## src/rtl/fifo_rd_ctrl.sv

```systemverilog
// Async-FIFO read-side controller: 2-entry skid buffer, enable/flush FSM.
// Define FIFO_RD_CNT_EN to add the rd_count delivered-word counter.
module fifo_rd_ctrl #(
  parameter int DATA_WIDTH = 8
`ifdef FIFO_RD_CNT_EN
  , parameter int CNT_WIDTH = 16
`endif
) (
  input  logic                  rd_clk,
  input  logic                  rd_rst,
  input  logic                  enable,
  input  logic                  fifo_empty,
  input  logic [DATA_WIDTH-1:0] data_out,
  output logic                  rd_en,
  output logic                  m_valid,
  input  logic                  m_ready,
  output logic [DATA_WIDTH-1:0] m_data,
  output logic                  busy
`ifdef FIFO_RD_CNT_EN
  , output logic [CNT_WIDTH-1:0] rd_count
`endif
);

  typedef enum logic [1:0] {
    IDLE,
    RUN,
    FLUSH
  } state_e;

  state_e state_q, state_d;
  logic [1:0] occ_q, occ_d;
  logic infl_q;
  logic [1:0][DATA_WIDTH-1:0] buf_q, buf_d;
  logic pop;
  logic tail;

  assign pop     = m_valid & m_ready;
  assign m_valid = (occ_q != 2'd0);
  assign m_data  = buf_q[0];
  assign busy    = (state_q != IDLE);

  // occupancy after this cycle's capture and pop; gates the next FIFO pop
  assign occ_d = occ_q + {1'b0, infl_q} - {1'b0, pop};
  assign rd_en = (state_q == RUN) & ~fifo_empty & (occ_d < 2'd2);

  assign tail = (occ_q == 2'd2) | ((occ_q == 2'd1) & ~pop);

  always_comb begin
    buf_d = buf_q;
    if (pop) buf_d[0] = buf_q[1];
    if (infl_q) buf_d[tail] = data_out;
  end

  always_comb begin
    state_d = state_q;
    case (state_q)
      IDLE:  if (enable) state_d = RUN;
      RUN:   if (!enable) state_d = FLUSH;
      FLUSH: begin
        if (enable) state_d = RUN;
        else if (!infl_q && occ_q == 2'd0) state_d = IDLE;
      end
      default: state_d = IDLE;
    endcase
  end

  always_ff @(posedge rd_clk or negedge rd_rst) begin
    if (!rd_rst) begin
      state_q <= IDLE;
      occ_q   <= 2'd0;
      infl_q  <= 1'b0;
      buf_q   <= '0;
    end else begin
      state_q <= state_d;
      occ_q   <= occ_d;
      infl_q  <= rd_en;
      buf_q   <= buf_d;
    end
  end

`ifdef FIFO_RD_CNT_EN
  logic [CNT_WIDTH-1:0] cnt_q;

  assign rd_count = cnt_q;

  always_ff @(posedge rd_clk or negedge rd_rst) begin
    if (!rd_rst) cnt_q <= '0;
    else if (pop) cnt_q <= cnt_q + {{(CNT_WIDTH-1){1'b0}}, 1'b1};
  end
`endif

endmodule

```

## config.mk

```make
export PLATFORM = ihp-sg13g2
export DESIGN_NAME = fifo_rd_ctrl
export DESIGN_NICKNAME = d
export VERILOG_FILES = /design/src/rtl/fifo_rd_ctrl.sv
export SDC_FILE = /design/constraint.sdc
export NUM_CORES = 1
export LEC_CHECK = 0
export BUFFER_PORTS_ARGS = -buffer_cell sg13g2_buf_2
export CORE_ASPECT_RATIO = 0.9
export CORE_MARGIN = 25
export CORE_UTILIZATION = 38
export CTS_CLUSTER_DIAMETER = 60
export CTS_CLUSTER_SIZE = 6
export DETAILED_ROUTE_END_ITERATION = 8
export GPL_ROUTABILITY_DRIVEN = 0
export GPL_TIMING_DRIVEN = 1
export PLACE_DENSITY = 0.62
export SLEW_MARGIN = 20
export SYNTH_ARGS = -nofsm -noshare
export SYNTH_HDL_FRONTEND = slang
export SYNTH_SLANG_ARGS = --single-unit
export TNS_END_PERCENT = 1
```

## constraint.sdc

```tcl
create_clock -name rd_clk -period 1.02 [get_ports rd_clk]
set_clock_uncertainty 0.15 [all_clocks]
set_input_delay 0.051 -clock rd_clk [delete_from_list [all_inputs] [get_ports rd_clk]]
set_output_delay 0.051 -clock rd_clk [all_outputs]
set_load 0.01 [all_outputs]
```

==> run_results.csv, run 1 <==
group,metric,value,unit
run_status,run_status,"finished, violations left",
run_status,failed_checks,"setup timing",
worst_setup_path,reg2reg_from,"occ_q[0]$_DFF_PN0_",
logic_synthesis,ys_seq_area_share,57.2,%
sta,setup_tns,-0.985,ns
logic_synthesis,synth_comb_area_leader,"multiplexers",
worst_setup_path,cp.required,0.94,ns
final_layout,regArea,1030,um2
logic_synthesis,synth_top_area_share,57.2,%
sta,fin_crit_sh,109,%
final_layout,post-route-util,54.6,%
drt,wl_metal4,1,um
logic_synthesis,post-synth-top-count-cell,"mux2_1",
worst_setup_path,reg2reg_slack,-0.09,ns
hold_path,whs_endpoint,"occ_q[0]$_DFF_PN0_",
placement,dp.cells,102,
floorplanning,io_pins,24,
drt,wl_metal2,1.72,mm
logic_synthesis,synth-xor-area-share,1.61,%
clocking,clk_path_buf_depth,2,
global_route,grt_antenna_before_repair,0,
sta,fmax,0.902,GHz
final_layout,diodes,0,
drt,metal3_wirelength,1.49,mm
worst_setup_path,worstPathArrival,1.03,ns
global_route,overflow,0,
floorplanning,start_util,41.3,%
clocking,cts_root_buffer,"buf_4",
placement,dpl.hpwl,2.40,mm
job,drv_cap,0,
global_route,grt_pass1_wl,5.03,mm
clocking,cts_sinks,21,
global_route,grt_usage,3.29,%
final_layout,nNetsFinal,140,
worst_setup_path,cp-end-kind,"flip-flop",
final_layout,synthToLayoutAreaGrowth,32.2,%
drt,first_pass_iters,2,
sta,maxSlewHeadroom,93.0,%
logic_synthesis,yosys.area.top_type,"dfrbpq_1",
logic_synthesis,synth_mux_area_share,25.2,%
hold_path,holdPathStages,4,
clocking,cts_buffers,5,
power_and_ir_drop,power_density,1260,nW/um2
logic_synthesis,ys_types,17,
floorplanning,die_x,123,um
final_layout,nFillCells,238,
clocking,htreeDepth,2,
floorplanning,rows,16,
sta,rsz0062_at_grt,"true",
floorplanning,core-area,4350,um2
final_layout,drive_above_1_share,35.2,%
worst_setup_path,reg2reg_to,"buf_q[12]$_DFFE_PN0P_",
clocking,cts_tree,"done",
drt,wire_per_inst,25.1,um
sta,final-setup-viol-count,18,
logic_synthesis,synth_nets,90,
sta,hold_viol_final,0,
worst_setup_path,cp_max_fo,5,
logic_synthesis,mappedNetlistArea,1800,um2
power_and_ir_drop,p_leak,142,nW
logic_synthesis,yosys_warnings,1,
floorplanning,design.die.area,14100,um2
sta,final_max_slew_viol_count,0,
logic_synthesis,syn_inst,77,
floorplanning,die_h,115,um
global_route,grt_pass1_vias,771,
sta,drv_fanout,0,
final_layout,final_cells,128,
logic_synthesis,yosys.area_share.simple,6.96,%
placement,io_buffers,23,
logic_synthesis,synth_compound_area_share,2.52,%
drt,wl,3.21,mm
hold_path,hp-class,"in -> reg",
drt,num_vias,666,
clocking,cts.clk_slew.worst_paths,0.04,ns
floorplanning,n_tap_cell,0,
worst_setup_path,reg2regPathDepth,6,
sta,worstMarginPinSlew,0.176,ns
logic_synthesis,synth.area.top_cells,"dfrbpq_1 57%, mux2_1 25%, buf_1 3.2%",
logic_synthesis,ys_ff_latch,21,
hold_path,min-delay-start,"m_ready",
logic_synthesis,synth_common_cells,"25 x mux2_1, 21 x dfrbpq_1, 8 x buf_1, 4 x a21oi_1, 3 x nand2b_1",
logic_synthesis,syn_avg_cell_area,23.4,um2
drt,antenna_left,0,
drt,drtIter0Drc,40,
clocking,clock_latency,0.19,ns
global_route,grt_max_degree,9,
drt,vias_per_cell,5.20,
drt,drc,0,
final_layout,multi_input_area,668,um2
worst_setup_path,start_kind,"flip-flop",
logic_synthesis,synthFlopType,"dfrbpq_1",
sta,min_period,1.11,ns
sta,setup_ws,-0.0882,ns
power_and_ir_drop,peakVddDrop,5240,uV
worst_setup_path,critPathKind,"reg -> reg",
[power breakdown]
group,internal (mW),switching [mW]
sequential,1.60,0.121
combinational,0.590,0.308
clock,0.189,0.181
total,2.38,0.610
[repair_timing]
item,CTS,global route
setup buffers,7,0
gates cloned,0,0
pin swaps,2,1
gates resized for setup,8,2
hold buffers,11,0
hold endpoints to repair,23,0
setup endpoints to repair,17,18
[placed cells by master, fill, tap and decap left out, types with 3 or more instances in the layout]
cell,netlist,layout
inv_1,2,5
buf_2,0,28
a21oi_1,4,4
dlygate4sd3_1,0,11
nand2b_1,3,3
dfrbpq_2,0,3
mux2_1,25,25
dfrbpq_1,21,18
buf_1,8,11
buf_4,0,6
[sequential cells by signal, indices dropped and copies added (netlist names)]
| signal | flops |
|---|---|
| buf_q | 8 |
| m_data | 8 |
| occ_q | 2 |
| state_q | 2 |
| infl_q | 1 |
[metrics by stage]
stage	cell area [um2]	total power [mW]	worst slack, ns	hold WS, ns
after global routing	2380	3.16	-0.138	0.0315
after detailed placement	2020	2.56	-0.0336	0.0246
after CTS	2360	3.01	-0.0927	0.0205
after global placement	2020	2.54	0.0190	0.0192
final	2380	2.99	-0.0882	0.0193
after floorplan	1800	2.31	0.00458	-0.0463
[cells by family after synthesis]
group | Yosys count
AND/OR/NAND/NOR | 12
multiplexers | 25
flip-flops | 21
buffers and inverters | 12
XOR/XNOR | 2
AO/OA/AOI/OAI | 5
[cell type report]
| class | count | share of cell area (%) |
|---|---|---|
| clock inverters | 3 | 0.687 |
| multi-input cells | 44 | 28.1 |
| repair buffers | 53 | 24.2 |
| flip-flops and latches | 21 | 43.5 |
| clock buffers | 5 | 3.05 |
| inverters | 2 | 0.458 |
[critical path: stages (launching register included)]
cell and delay, ns:
dfrbpq_2 0.20, buf_2 0.08, nand2b_1 0.07, mux2_1 0.14, nand2b_2 0.11, buf_4 0.10, mux2_1 0.14
[layer usage]
layer	track usage, %	part of all wire [%]	up-vias
Metal4	0	0.031	0
Metal1	-	-	376
Metal5	0	0	-
Metal3	5.47	46	2
Metal2	7.94	54	288
[worst max path at each step]
| stage | from | to | slack [ns] | cells after the start |
|---|---|---|---|---|
| after global routing | occ_q[0]$_DFF_PN0_ | buf_q[12]$_DFFE_PN0P_ | -0.14 | 6 |
| after detailed placement | occ_q[0]$_DFF_PN0_ | buf_q[11]$_DFFE_PN0P_ | -0.03 | 5 |
| after global placement | occ_q[0]$_DFF_PN0_ | m_data[5]$_DFF_PN0_ | 0.02 | 5 |
| final | occ_q[0]$_DFF_PN0_ | buf_q[12]$_DFFE_PN0P_ | -0.09 | 6 |
| after floorplan | occ_q[0]$_DFF_PN0_ | m_data[0]$_DFF_PN0_ | 0.005 | 5 |
| after CTS | occ_q[0]$_DFF_PN0_ | buf_q[12]$_DFFE_PN0P_ | -0.09 | 6 |
(Power assumes the default switching activity.)
==> run 2: changes to the inputs <==
- TNS_END_PERCENT: 1 -> unset
==> run_results.csv, run 2 (synthesis results as in run 1) <==
group,metric,value,unit
drt,drtIter0Drc,28,
global_route,grt_max_degree,9,
floorplanning,die_x,123,um
sta,drv_fanout,0,
drt,antenna_left,0,
placement,dp.cells,102,
final_layout,final_cells,127,
worst_setup_path,critPathKind,"reg -> reg",
worst_setup_path,cp_top_family,"multiplexers",
clocking,cts_tree,"done",
floorplanning,design.die.area,14100,um2
worst_setup_path,cp_max_fo,5,
floorplanning,core-area,4350,um2
drt,num_vias,660,
worst_setup_path,worstPathArrival,1.03,ns
worst_setup_path,cp.required,0.94,ns
final_layout,diodes,0,
clocking,cts.clk_slew.worst_paths,0.04,ns
power_and_ir_drop,fin_total_pwr,2.99,mW
clocking,cts_root_buffer,"buf_4",
sta,setup_ws,-0.0877,ns
run_status,failed_checks,"setup timing",
sta,fmax,0.903,GHz
clocking,htreeDepth,2,
worst_setup_path,crit_top_cell,"mux2_1",
sta,min_period,1.11,ns
global_route,grt_usage,3.29,%
floorplanning,n_tap_cell,0,
power_and_ir_drop,power_density,1260,nW/um2
sta,fin_crit_sh,109,%
worst_setup_path,start_kind,"flip-flop",
drt,wire_per_inst,25.2,um
final_layout,post-route-util,54.4,%
final_layout,synthToLayoutAreaGrowth,31.8,%
global_route,grt_antenna_before_repair,0,
sta,setup_tns,-0.953,ns
final_layout,drive_above_1_share,35.4,%
placement,dp_slack,-0.0336,ns
worst_setup_path,path_cells,"buf_2 > nand2b_1 > mux2_1 > nand2b_2 > buf_4 > mux2_1",
placement,dpl.hpwl,2.40,mm
global_route,overflow,0,
job,drv_cap,0,
clocking,cts_buffers,5,
floorplanning,rows,16,
floorplanning,io_pins,24,
clocking,clk_path_buf_depth,2,
final_layout,nFillCells,240,
hold_path,hp-class,"in -> reg",
run_status,run_status,"finished, violations left",
worst_setup_path,reg2reg_slack,-0.09,ns
worst_setup_path,worst-path-buf-inv,2,
sta,hold_viol_final,0,
power_and_ir_drop,peakVddDrop,5240,uV
drt,vias_per_cell,5.20,
drt,drc,0,
sta,worstMarginPinSlew,0.176,ns
clocking,cts_sinks,21,
clocking,clock_latency,0.19,ns
drt,first_pass_iters,2,
final_layout,layout_commonest_cell,"buf_2",
floorplanning,start_util,41.3,%
worst_setup_path,cp-end-kind,"flip-flop",
drt,wl,3.20,mm
placement,io_buffers,23,
sta,final-setup-viol-count,17,
worst_setup_path,crit_slowest_cell,"dfrbpq_2",
power_and_ir_drop,p_leak,141,nW
sta,maxSlewHeadroom,93.0,%
sta,rsz0062_at_grt,"true",
final_layout,nNetsFinal,139,
global_route,grt_pass1_wl,5.03,mm
floorplanning,die_h,115,um
sta,final_max_slew_viol_count,0,
global_route,grt_pass1_vias,771,
worst_setup_path,crit_path_max_incr_delay,0.20,ns
final_layout,most-common-layout-cells,"28 x buf_2, 25 x mux2_1, 18 x dfrbpq_1",
## run 2: metal layers
| layer | wire length (um) | part of all wire, % | GRT usage [%] | vias up |
|---|---|---|---|---|
| Metal5 | 0 | 0 | 0 | - |
| Metal2 | 1710 | 54 | 7.94 | 285 |
| Metal3 | 1490 | 46 | 5.47 | 2 |
| Metal4 | 1 | 0.031 | 0 | 0 |
| Metal1 | - | - | - | 373 |
## run 2: cell type report
cell class	count	area, um2	share of cell area [%]
flip-flops and latches	21	1030	43.6
clock buffers	5	72.6	3.06
clock inverters	3	16.3	0.689
repair buffers	52	568	24.0
inverters	2	10.9	0.459
multi-input cells	44	668	28.2
## run 2: through the flow
stage,hold WS (ns),area (um2)
2_1_floorplan,-0.0463,1800
3_3_place_gp,0.0192,2020
3_5_place_dp,0.0246,2020
4_1_cts,0.0205,2360
5_1_grt,0.0315,2370
6_report,0.0184,2370
## run 2: worst paths after layout
kind | start | endpoint | cells past startpoint
worst max-delay path | occ_q[0]$_DFF_PN0_ | buf_q[12]$_DFFE_PN0P_ | 6
worst min register to register | state_q[1]$_DFFE_PN0P_ | state_q[0]$_DFFE_PN0P_ | 1
worst min-delay path | m_ready | occ_q[0]$_DFF_PN0_ | 4
max in group asynchronous | rd_rst | occ_q[1]$_DFF_PN0_ | 3
worst max register to register | occ_q[0]$_DFF_PN0_ | buf_q[12]$_DFFE_PN0P_ | 6
min in group asynchronous | rd_rst | m_data[6]$_DFF_PN0_ | 2
## run 2: tightest hold or removal path, delay by kind of cell
kind	cells	cell delay [ns]
buffers and inverters	2	0.16
and+or+nand+nor	1	0.05
xor gates and xnor gates	1	0.06
## run 2: power breakdown
part	total [mW]	internal, mW	switching [mW]
clock	0.370	0.189	0.181
combinational	0.900	0.590	0.309
sequential	1.72	1.60	0.120
total	2.99	2.38	0.610
## run 2: timing repair
item | 4_1_cts | 5_1_grt
resized for setup | 8 | 2
endpoints found under the hold margin | 23 | 0
pin swaps | 2 | 2
hold buffers | 11 | 0
setup buffers | 7 | 2
endpoints found under the setup margin | 17 | 18
==> run 3: changes to the inputs <==
- CORE_MARGIN: 25 -> unset
- PLACE_DENSITY: 0.62 -> 0.6
- clock period: 1.02 -> 1.05 ns (I/O delays scaled with it)
==> run_results.csv, run 3 (synthesis results as in run 1) <==
group,metric,value,unit
final_layout,drive_above_1_share,37.3,%
sta,rsz0062_at_grt,"true",
floorplanning,io_pins,24,
drt,metal3_wirelength,1.24,mm
drt,drc,0,
global_route,grt_pass1_vias,768,
worst_setup_path,cp.required,0.97,ns
floorplanning,start_util,41.3,%
worst_setup_path,crit_end,"buf_q[13]$_DFFE_PN0P_",
sta,final-setup-viol-count,8,
floorplanning,rows,16,
final_layout,most-common-layout-cells,"26 x buf_2, 25 x mux2_1, 18 x dfrbpq_1",
sta,worstMarginPinSlew,0.211,ns
power_and_ir_drop,fin_total_pwr,2.91,mW
worst_setup_path,cp-end-kind,"flip-flop",
worst_setup_path,path_cells,"buf_1 > mux2_1 > nand2b_2 > buf_2 > mux2_1",
run_status,run_status,"finished, violations left",
worst_setup_path,reg2reg_slack,-0.02,ns
run_status,failed_checks,"setup timing",
final_layout,synthToLayoutAreaGrowth,33.6,%
worst_setup_path,reg2reg_to,"buf_q[13]$_DFFE_PN0P_",
power_and_ir_drop,p_leak,142,nW
clocking,cts_buffers,5,
power_and_ir_drop,power_density,1210,nW/um2
floorplanning,die_x,108,um
sta,fmax,0.932,GHz
clocking,cts_root_buffer,"buf_4",
clocking,htreeDepth,2,
clocking,cts.clk_slew.worst_paths,0.04,ns
sta,hold_viol_final,0,
global_route,overflow,0,
drt,wl_metal2,1.66,mm
final_layout,post-route-util,55.2,%
worst_setup_path,crit_path_start,"occ_q[1]$_DFF_PN0_",
worst_setup_path,path_depth,5,
drt,drtIter0Drc,18,
final_layout,nNetsFinal,138,
clocking,cts_sinks,21,
drt,wl_metal4,16,um
job,drv_cap,0,
worst_setup_path,crit_path_max_incr_delay,0.20,ns
global_route,grt_usage,4.20,%
worst_setup_path,worstPathArrival,0.99,ns
final_layout,diodes,0,
placement,io_buffers,23,
worst_setup_path,worst-path-buf-inv,2,
power_and_ir_drop,peakVddDrop,5150,uV
clocking,clock_latency,0.19,ns
floorplanning,core-area,4350,um2
worst_setup_path,crit_top_cell,"mux2_1",
global_route,grt_antenna_before_repair,0,
placement,dp.cells,99,
final_layout,layout_commonest_cell,"buf_2",
placement,dpl.hpwl,2.09,mm
sta,setup_ws,-0.0228,ns
drt,first_pass_iters,4,
worst_setup_path,cp_max_fo,3,
sta,maxSlewHeadroom,91.6,%
global_route,grt_max_degree,9,
clocking,clk_path_buf_depth,2,
global_route,grt_pass1_wl,4.71,mm
drt,wl,2.91,mm
drt,antenna_left,0,
drt,num_vias,670,
floorplanning,n_tap_cell,0,
worst_setup_path,crit_slowest_cell,"dfrbpq_2",
worst_setup_path,reg2reg_from,"occ_q[1]$_DFF_PN0_",
sta,min_period,1.07,ns
worst_setup_path,start_kind,"flip-flop",
drt,vias_per_cell,5.32,
sta,final_max_slew_viol_count,0,
sta,fin_crit_sh,102,%
worst_setup_path,reg2regPathDepth,5,
clocking,cts_tree,"done",
final_layout,final_cells,126,
worst_setup_path,cp_top_family,"multiplexers",
sta,drv_fanout,0,
worst_setup_path,critPathKind,"reg -> reg",
floorplanning,die_h,100,um
drt,wire_per_inst,23.1,um
hold_path,hp-class,"in -> reg",
floorplanning,design.die.area,10800,um2
## run 3: cell types whose count changed in the layout (fill, tap and decap cells not counted), sizes merged
cell / change
buf: -1
## run 3: how the worst min path moves through the flow
stage | startpoint | endpoint | slack (ns) | cells after the start
finish | m_ready | occ_q[0]$_DFF_PN0_ | 0.02 | 4
global route | m_ready | occ_q[0]$_DFF_PN0_ | 0.03 | 4
CTS | m_ready | occ_q[1]$_DFF_PN0_ | 0.02 | 4
detailed placement | enable | state_q[1]$_DFFE_PN0P_ | 0.02 | 2
global placement | enable | state_q[1]$_DFFE_PN0P_ | 0.02 | 2
floorplan | enable | state_q[1]$_DFFE_PN0P_ | -0.04 | 1
## run 3: what timing repair did
action | 4_1_cts | 5_1_grt
endpoints found under the setup margin | 12 | 17
hold endpoints to repair | 24 | 0
resized for setup | 8 | 5
hold buffers | 11 | 0
setup buffers | 6 | 2
pin swaps | 2 | 1
gates cloned | 0 | 0
## run 3: power by group
group	switching, mW	internal, mW
Combinational	0.300	0.580
Clock	0.169	0.184
Sequential	0.123	1.56
## run 3: tightest hold or removal path: cells and delay by family
kind | cells | cell delay [ns]
xor gates and xnor gates | 1 | 0.06
buffers and inverters | 2 | 0.17
and+or+nand+nor | 1 | 0.04
## run 3: cell type report
class                           instances  area, um2
Multi-Input combinational cell         44        679
Fill cell                             230       1950
Clock buffer                            5       72.6
Inverter                                2       10.9
Sequential cell                        21       1030
Clock inverter                          3       16.3
Timing Repair Buffer                   51        590
## run 3: through the flow
stage               TNS [ns]  worst slack, ns  hold slack (ns)  cell area (um2)
floorplan                  0           0.0346          -0.0448             1800
global placement           0           0.0285           0.0214             1990
global route          -0.680          -0.0747           0.0338             2400
finish                -0.141          -0.0228           0.0220             2400
CTS                   -0.134          -0.0214           0.0176             2350
detailed placement   -0.0504          -0.0166           0.0238             1990
## run 3: metal layers
metal,GRT usage [%],share of wire (%),vias up
Metal1,-,-,373
Metal2,10.6,57,293
Metal3,6.71,43,4
Metal4,0,0.55,0
Metal5,0,0,-
